**src/rtl/fft_unload_ctrl_pkg.sv**
```systemverilog
// Shared definitions for the FFT result unloader: index sizing helpers,
// FSM state encoding and the radix-4 digit reversal used for the address map.
package fft_unload_ctrl_pkg;

  localparam int DEF_A_BIT = 10;

  typedef enum logic [1:0] {
    ST_IDLE  = 2'd0,
    ST_RUN   = 2'd1,
    ST_DRAIN = 2'd2
  } unload_state_t;

  // Frequency index width K and point count N for a given per-bank address width.
  function automatic int idx_width(input int a_bit);
    return a_bit + 2;
  endfunction

  function automatic int n_points(input int a_bit);
    return 1 << (a_bit + 2);
  endfunction

  // Reverse the lowest 'digits' base-4 digits of val; upper result bits are zero.
  function automatic logic [31:0] digit_rev(input logic [31:0] val, input int digits);
    logic [31:0] r;
    r = '0;
    for (int i = 0; i < 16; i++) begin
      if (i < digits) begin
        r = {r[29:0], val[2*i +: 2]};
      end
    end
    return r;
  endfunction

endpackage

```
**src/rtl/fft_unload_fifo.sv**
```systemverilog
// Small synchronous skid FIFO between the RAM read pipe and the output port.
// First-word-fall-through: head is the oldest entry whenever valid is high.
module fft_unload_fifo
  import fft_unload_ctrl_pkg::*;
#(
  parameter int DEPTH = 4,
  parameter int WIDTH = 32,
  parameter int CNT_W = $clog2(DEPTH + 1)
) (
  input  logic             clk,
  input  logic             rst_n,
  input  logic             flush,
  input  logic             push,
  input  logic [WIDTH-1:0] push_data,
  input  logic             pop,
  output logic [WIDTH-1:0] head,
  output logic             valid,
  output logic [CNT_W-1:0] count
);

  localparam int PTR_W = (DEPTH > 1) ? $clog2(DEPTH) : 1;

  logic [WIDTH-1:0] mem [DEPTH];
  logic [PTR_W-1:0] wr_ptr_reg;
  logic [PTR_W-1:0] rd_ptr_reg;
  logic [CNT_W-1:0] count_reg;
  logic             do_push;
  logic             do_pop;

  function automatic logic [PTR_W-1:0] ptr_inc(input logic [PTR_W-1:0] p);
    return (p == PTR_W'(DEPTH - 1)) ? '0 : p + PTR_W'(1);
  endfunction

  assign do_pop  = pop && (count_reg != '0);
  // A full FIFO still accepts a write when the head leaves in the same cycle.
  assign do_push = push && ((count_reg != CNT_W'(DEPTH)) || do_pop);

  always_ff @(posedge clk) begin
    if (do_push && !flush) begin
      mem[wr_ptr_reg] <= push_data;
    end
  end

  always_ff @(posedge clk or negedge rst_n) begin
    if (!rst_n) begin
      wr_ptr_reg <= '0;
      rd_ptr_reg <= '0;
      count_reg  <= '0;
    end else if (flush) begin
      wr_ptr_reg <= '0;
      rd_ptr_reg <= '0;
      count_reg  <= '0;
    end else begin
      if (do_push) begin
        wr_ptr_reg <= ptr_inc(wr_ptr_reg);
      end
      if (do_pop) begin
        rd_ptr_reg <= ptr_inc(rd_ptr_reg);
      end
      count_reg <= count_reg + CNT_W'(do_push) - CNT_W'(do_pop);
    end
  end

  assign head  = mem[rd_ptr_reg];
  assign valid = (count_reg != '0);
  assign count = count_reg;

endmodule

```
**src/rtl/fft_unload_ctrl.sv**
```systemverilog
// Streams the N results of one FFT out of the 4-bank result RAM in natural
// frequency order, with credit-based read issue so the skid FIFO cannot overflow.
module fft_unload_ctrl
  import fft_unload_ctrl_pkg::*;
#(
  parameter int A_BIT  = DEF_A_BIT,
  parameter int D_BIT  = 16,
  parameter int RD_LAT = 2,
  parameter int FIFO_D = 4
) (
  input  logic               iCLK,
  input  logic               iRESET,
  input  logic               iRDY,
  input  logic               iSOURCE,
  input  logic               iABORT,
  output logic               oRD_EN,
  output logic               oRD_SET,
  output logic [1:0]         oRD_BANK,
  output logic [A_BIT-1:0]   oADDR_RD,
  input  logic [2*D_BIT-1:0] iQ_0,
  input  logic [2*D_BIT-1:0] iQ_1,
  input  logic [2*D_BIT-1:0] iQ_2,
  input  logic [2*D_BIT-1:0] iQ_3,
  output logic [2*D_BIT-1:0] oDATA,
  output logic               oVALID,
  input  logic               iREADY,
  output logic               oLAST,
  output logic               oBUSY,
  output logic               oDONE
);

  localparam int K     = idx_width(A_BIT);
  localparam int N     = n_points(A_BIT);
  localparam int W     = 2 * D_BIT;
  localparam int FCW   = $clog2(FIFO_D + 1);
  localparam int CW    = $clog2(FIFO_D + RD_LAT + 2) + 1;

  unload_state_t   state_reg;
  logic            rdy_d_reg;
  logic [K-1:0]    k_reg;
  logic [K-1:0]    out_cnt_reg;
  logic            rd_en_reg;
  logic            rd_set_reg;
  logic [1:0]      rd_bank_reg;
  logic [A_BIT-1:0] rd_addr_reg;
  logic            busy_reg;
  logic            done_reg;

  logic [RD_LAT-1:0] pipe_valid_reg;
  logic [1:0]        pipe_bank_reg [RD_LAT];

  logic            rdy_rise;
  logic [K-1:0]    rev_k;
  logic [W-1:0]    q_sel;
  logic            fifo_push;
  logic            fifo_pop;
  logic            fifo_valid;
  logic [W-1:0]    fifo_head;
  logic [FCW-1:0]  fifo_cnt;
  logic [CW-1:0]   inflight;
  logic [CW-1:0]   credit;
  logic            credit_ok;

  assign rdy_rise = iRDY & ~rdy_d_reg;
  assign rev_k    = K'(digit_rev(32'(k_reg), K / 2));

  // Outstanding reads: the strobe on the bus now, the RAM pipe and the FIFO.
  // A pop this cycle frees a slot, which keeps a full-rate stream going.
  always_comb begin
    inflight = CW'(rd_en_reg);
    for (int i = 0; i < RD_LAT; i++) begin
      inflight = inflight + CW'(pipe_valid_reg[i]);
    end
    credit = inflight + CW'(fifo_cnt) - CW'(fifo_pop);
  end

  assign credit_ok = (credit < CW'(FIFO_D));

  // Valid/bank shift register aligned with the RAM read latency.
  always_ff @(posedge iCLK or negedge iRESET) begin
    if (!iRESET) begin
      pipe_valid_reg <= '0;
      for (int i = 0; i < RD_LAT; i++) begin
        pipe_bank_reg[i] <= '0;
      end
    end else begin
      pipe_valid_reg[0] <= rd_en_reg & ~iABORT;
      pipe_bank_reg[0]  <= rd_bank_reg;
      for (int i = 1; i < RD_LAT; i++) begin
        pipe_valid_reg[i] <= pipe_valid_reg[i-1] & ~iABORT;
        pipe_bank_reg[i]  <= pipe_bank_reg[i-1];
      end
    end
  end

  always_comb begin
    q_sel = iQ_0;
    case (pipe_bank_reg[RD_LAT-1])
      2'd1:    q_sel = iQ_1;
      2'd2:    q_sel = iQ_2;
      2'd3:    q_sel = iQ_3;
      default: q_sel = iQ_0;
    endcase
  end

  assign fifo_push = pipe_valid_reg[RD_LAT-1] & ~iABORT;
  assign fifo_pop  = fifo_valid & iREADY;

  fft_unload_fifo #(
    .DEPTH (FIFO_D),
    .WIDTH (W),
    .CNT_W (FCW)
  ) u_fifo (
    .clk       (iCLK),
    .rst_n     (iRESET),
    .flush     (iABORT),
    .push      (fifo_push),
    .push_data (q_sel),
    .pop       (fifo_pop),
    .head      (fifo_head),
    .valid     (fifo_valid),
    .count     (fifo_cnt)
  );

  always_ff @(posedge iCLK or negedge iRESET) begin
    if (!iRESET) begin
      state_reg   <= ST_IDLE;
      rdy_d_reg   <= 1'b0;
      k_reg       <= '0;
      out_cnt_reg <= '0;
      rd_en_reg   <= 1'b0;
      rd_set_reg  <= 1'b0;
      rd_bank_reg <= '0;
      rd_addr_reg <= '0;
      busy_reg    <= 1'b0;
      done_reg    <= 1'b0;
    end else begin
      rdy_d_reg <= iRDY;
      done_reg  <= 1'b0;
      if (iABORT) begin
        state_reg   <= ST_IDLE;
        rd_en_reg   <= 1'b0;
        busy_reg    <= 1'b0;
        k_reg       <= '0;
        out_cnt_reg <= '0;
      end else begin
        if (fifo_pop) begin
          out_cnt_reg <= out_cnt_reg + K'(1);
        end
        case (state_reg)
          ST_IDLE: begin
            rd_en_reg <= 1'b0;
            if (rdy_rise) begin
              state_reg   <= ST_RUN;
              busy_reg    <= 1'b1;
              rd_set_reg  <= iSOURCE;
              k_reg       <= '0;
              out_cnt_reg <= '0;
            end
          end
          ST_RUN: begin
            if (credit_ok) begin
              rd_en_reg   <= 1'b1;
              rd_bank_reg <= rev_k[K-1:K-2];
              rd_addr_reg <= rev_k[A_BIT-1:0];
              if (k_reg == K'(N - 1)) begin
                state_reg <= ST_DRAIN;
              end else begin
                k_reg <= k_reg + K'(1);
              end
            end else begin
              rd_en_reg <= 1'b0;
            end
          end
          ST_DRAIN: begin
            rd_en_reg <= 1'b0;
            // All reads are issued, so the final pop leaves pipe and FIFO empty.
            if (fifo_pop && out_cnt_reg == K'(N - 1)) begin
              state_reg <= ST_IDLE;
              busy_reg  <= 1'b0;
              done_reg  <= 1'b1;
            end
          end
          default: begin
            state_reg <= ST_IDLE;
            rd_en_reg <= 1'b0;
            busy_reg  <= 1'b0;
          end
        endcase
      end
    end
  end

  assign oRD_EN   = rd_en_reg;
  assign oRD_SET  = rd_set_reg;
  assign oRD_BANK = rd_bank_reg;
  assign oADDR_RD = rd_addr_reg;
  assign oVALID   = fifo_valid;
  assign oDATA    = fifo_valid ? fifo_head : '0;
  assign oLAST    = fifo_valid && (out_cnt_reg == K'(N - 1));
  assign oBUSY    = busy_reg;
  assign oDONE    = done_reg;

endmodule

```
**config.mk**
```make
export PLATFORM = ihp-sg13g2
export DESIGN_NAME = fft_unload_ctrl
export DESIGN_NICKNAME = d
export VERILOG_FILES = /design/src/rtl/fft_unload_ctrl_pkg.sv /design/src/rtl/fft_unload_fifo.sv /design/src/rtl/fft_unload_ctrl.sv
export SDC_FILE = /design/constraint.sdc
export NUM_CORES = 1
export LEC_CHECK = 0
export BUFFER_PORTS_ARGS = -buffer_cell sg13g2_buf_4
export CAP_MARGIN = 0
export CORE_ASPECT_RATIO = 0.6
export CORE_MARGIN = 20
export CORE_UTILIZATION = 45
export DETAILED_ROUTE_END_ITERATION = 8
export GPL_ROUTABILITY_DRIVEN = 0
export GPL_TIMING_DRIVEN = 1
export PLACE_DENSITY = 0.66
export SYNTH_ARGS = -nofsm -noshare
export SYNTH_HDL_FRONTEND = slang
export SYNTH_HIERARCHICAL = 1
export SYNTH_SLANG_ARGS = --single-unit
```
**constraint.sdc**
```tcl
create_clock -name iCLK -period 2.09 [get_ports iCLK]
set_clock_uncertainty 0.05 [all_clocks]
set_input_delay 0.1045 -clock iCLK [delete_from_list [all_inputs] [get_ports iCLK]]
set_output_delay 0.1045 -clock iCLK [all_outputs]
set_load 0.01 [all_outputs]
```
==> results.toml <==
[yosys]
synth_cell_types = 37
ys_ff_latch = 184
synthTopCellsByArea = "dfrbpq_1, mux2_1, mux4_1, and2_1, buf_8"
yosysSeqAreaShare_pct = 52.53
yosysMostFrequentCell = "dfrbpq_1"
synth.top_cells.by_count = "dfrbpq_1, mux2_1, mux4_1"
netlist_instances = 696
yosysTopAreaCellShare_pct = 52.53
yosysWarnings = 4
netlist_area_um2 = 17160
avgSynthCellArea_um2 = 24.66
synth_ff_type = "dfrbpq_1"
yosysTopAreaCell = "dfrbpq_1"

[floorplanning]
row_count = 39
die_w_um = 292.1
initial_core_util_pct = 46.28
tap_cells = 0
die_area_um2 = 55870
die_h_um = 191.3
io_pins = 184
core_area_um2 = 37080

[setup_path]
path_class = "reg -> reg"
crit_path_top_delay_cell = "nand3_1"
crit_start = "u_fifo/count[0]"
setup.worst_path.end = "u_fifo/mem[1][15]"
cp-start-kind = "flip-flop"
r2r_slack_ns = 0.20
rr_startpoint = "u_fifo/count[0]"
critical-path-max-stage-delay_ns = 0.34
critical_path_required_ns = 2.29
crit_chain = "or3_1, nand2_2, inv_4, buf_1, nor2_1, a21oi_2, nand3_1, buf_1, mux2_1"
cp-end-kind = "flip-flop"
r2r_end = "u_fifo/mem[1][15]"
crit_arrival_ns = 2.09
critPathMostFrequentCell = "buf_1"
ff2ff_path_depth = 9
cp_max_fo = 8

[timing]
period_minus_slack_ns = 1.892
hold_viol = 0
maxSlewViolCount = 0
holdWs_ns = 0.06229
drv_fanout = 1
max_freq_ghz = 0.5285
rsz0062_at_grt = "no"
worst_pin_slew_ns = 0.3461
setup_violations = 0
fin_tns_setup_ns = 0
period_share_pct = 90.54
slew_headroom_pct = 86.20

[placed_design]
dp.cells = 1020
hpwl_mm = 25.47
portBuffers = 183

[layout]
seqCellArea_um2 = 9014
largest_reg_flops = 128
final_util_pct = 59.69
diodes = 0
fin_nets = 1210
multi_input_area_um2 = 7254
fill_cells = 1847
area_growth_pct = 28.97
instances_no_fill = 1082
drive_above_1_share_pct = 23.48

[route]
dr.pass1.iters = 4
num_vias = 6166
drc = 0
drt_iter0_markers = 243
vias_per_cell = 5.699
ant_nets = 0
wl_per_cell_um = 30.01
wl_mm = 32.47

[power_and_ir_drop]
ir_worst_vdd_v = 0.006451
power.leakage_nw = 1101
power_density_nw_per_um2 = 408.5

[hold_path]
holdCritPathClass = "in -> reg"

[clock_network]
h-tree-depth = 5
clk_path_buf_depth = 3
clk_latency_ns = 0.37
cts_sinks = 184
clk_pin_slew_ns = 0.03
cts_root_buf = "buf_8"
cts_made_buffers = 49
cts_tree = "built"

[global_routing]
antenna_found_initial = 0
grt_pass1_wl_mm = 49.55
grt_pass1_vias = 7090
metal2_usage_pct = 17.32
use_metal4_pct = 0
grtUsageTotal_pct = 7.628
grt.overflow.total = 0
metal3_usage_pct = 13.57
busiest_layer = "Metal2"
grt_max_degree = 17

[flow_run]
max-cap-violations = 0

[status]
outcome = "complete, but fails checks"
violations = "fanout limit"
## worst max-delay path: cells and delay by family, from the launching register on
kind	cells	cell delay (ns)
flip-flops	1	0.24
multiplexers	1	0.17
buffers and inverters	3	0.45
AND/OR/NAND/NOR	4	0.73
AO/OA/AOI/OAI	1	0.14
## placed cells by master (no fill, tap or decap), types with 2 or more instances in the layout
| cell | netlist | layout |
|---|---|---|
| nor3_1 | 7 | 7 |
| mux4_1 | 64 | 64 |
| mux2_1 | 141 | 141 |
| and2_1 | 46 | 46 |
| nand3_1 | 18 | 18 |
| xor2_1 | 11 | 11 |
| nor4_1 | 3 | 3 |
| and3_1 | 3 | 3 |
| inv_1 | 10 | 18 |
| nor2_1 | 31 | 31 |
| buf_4 | 9 | 185 |
| xnor2_1 | 5 | 5 |
| nand2_2 | 2 | 2 |
| dfrbpq_1 | 184 | 184 |
| or3_1 | 2 | 2 |
| nand4_1 | 10 | 10 |
| buf_2 | 10 | 13 |
| nor2b_1 | 10 | 10 |
| nand2_1 | 25 | 25 |
| nand2b_1 | 6 | 6 |
| o21ai_1 | 12 | 12 |
| a21oi_1 | 12 | 12 |
| or2_1 | 3 | 3 |
| buf_8 | 15 | 33 |
| tiehi | 1 | 128 |
| dlygate4sd3_1 | 0 | 4 |
| buf_1 | 25 | 60 |
| and4_1 | 4 | 4 |
| nand3b_1 | 4 | 4 |
| buf_16 | 1 | 16 |
| a21o_1 | 6 | 6 |
| a22oi_1 | 10 | 10 |
## worst min path at each step
stage | startpoint | end | slack (ns) | depth (start not counted)
3_5_place_dp | pipe_bank_reg[2] | pipe_bank_reg[0] | 0.13 | 0
4_1_cts | iREADY | out_cnt_reg[1] | 0.04 | 4
6_report | iREADY | out_cnt_reg[1] | 0.06 | 4
3_3_place_gp | pipe_bank_reg[2] | pipe_bank_reg[0] | 0.13 | 0
2_1_floorplan | iRDY | rdy_d_reg | 0.09 | 0
5_1_grt | iREADY | out_cnt_reg[1] | 0.04 | 4
## stage by stage
stage          setup slack, ns  area, µm²  power [mW]
6_report                0.1978      22130       9.040
4_1_cts                0.06358      22120       9.101
3_5_place_dp           0.06660      20500       5.691
2_1_floorplan           0.4159      18080       5.408
5_1_grt                0.01671      22130       9.311
3_3_place_gp            0.1630      20500       5.689
## where the power goes
group,internal (mW),switching (mW)
logic,0.395,0.267
clock network,2.28,1.11
registers,4.93,0.0558
## routing by layer
layer	vias to the layer above	routed length (µm)
Metal5	-	0
Metal4	0	165
Metal3	35	15650
Metal2	2744	16660
Metal1	3387	-
## final cells by class
type	count	share of cell area, %
flip-flops and latches	184	40.73
clock buffers	49	6.796
tie cells	128	4.197
repair buffers	262	14.93
clock inverters	8	0.1968
multi-input cells	439	32.78
inverters	12	0.3771
## kinds of logic after synthesis
family / count (synthesis) / synth area share [%]
buffers and inverters: 72 / 5.160
AO/OA/AOI/OAI: 42 / 2.514
flip-flops: 184 / 52.53
multiplexers: 205 / 29.12
other: 1 / 0.04229
AND/OR/NAND/NOR: 176 / 9.283
XOR/XNOR: 16 / 1.353
## what timing repair did
item | 4_1_cts | 5_1_grt
setup buffers | 0 | 1
endpoints found under the hold margin | 11 | 0
resized for setup | 0 | 1
endpoints found under the setup margin | 0 | 33
hold buffers | 4 | 0
Power figures use the tool's default switching activity.
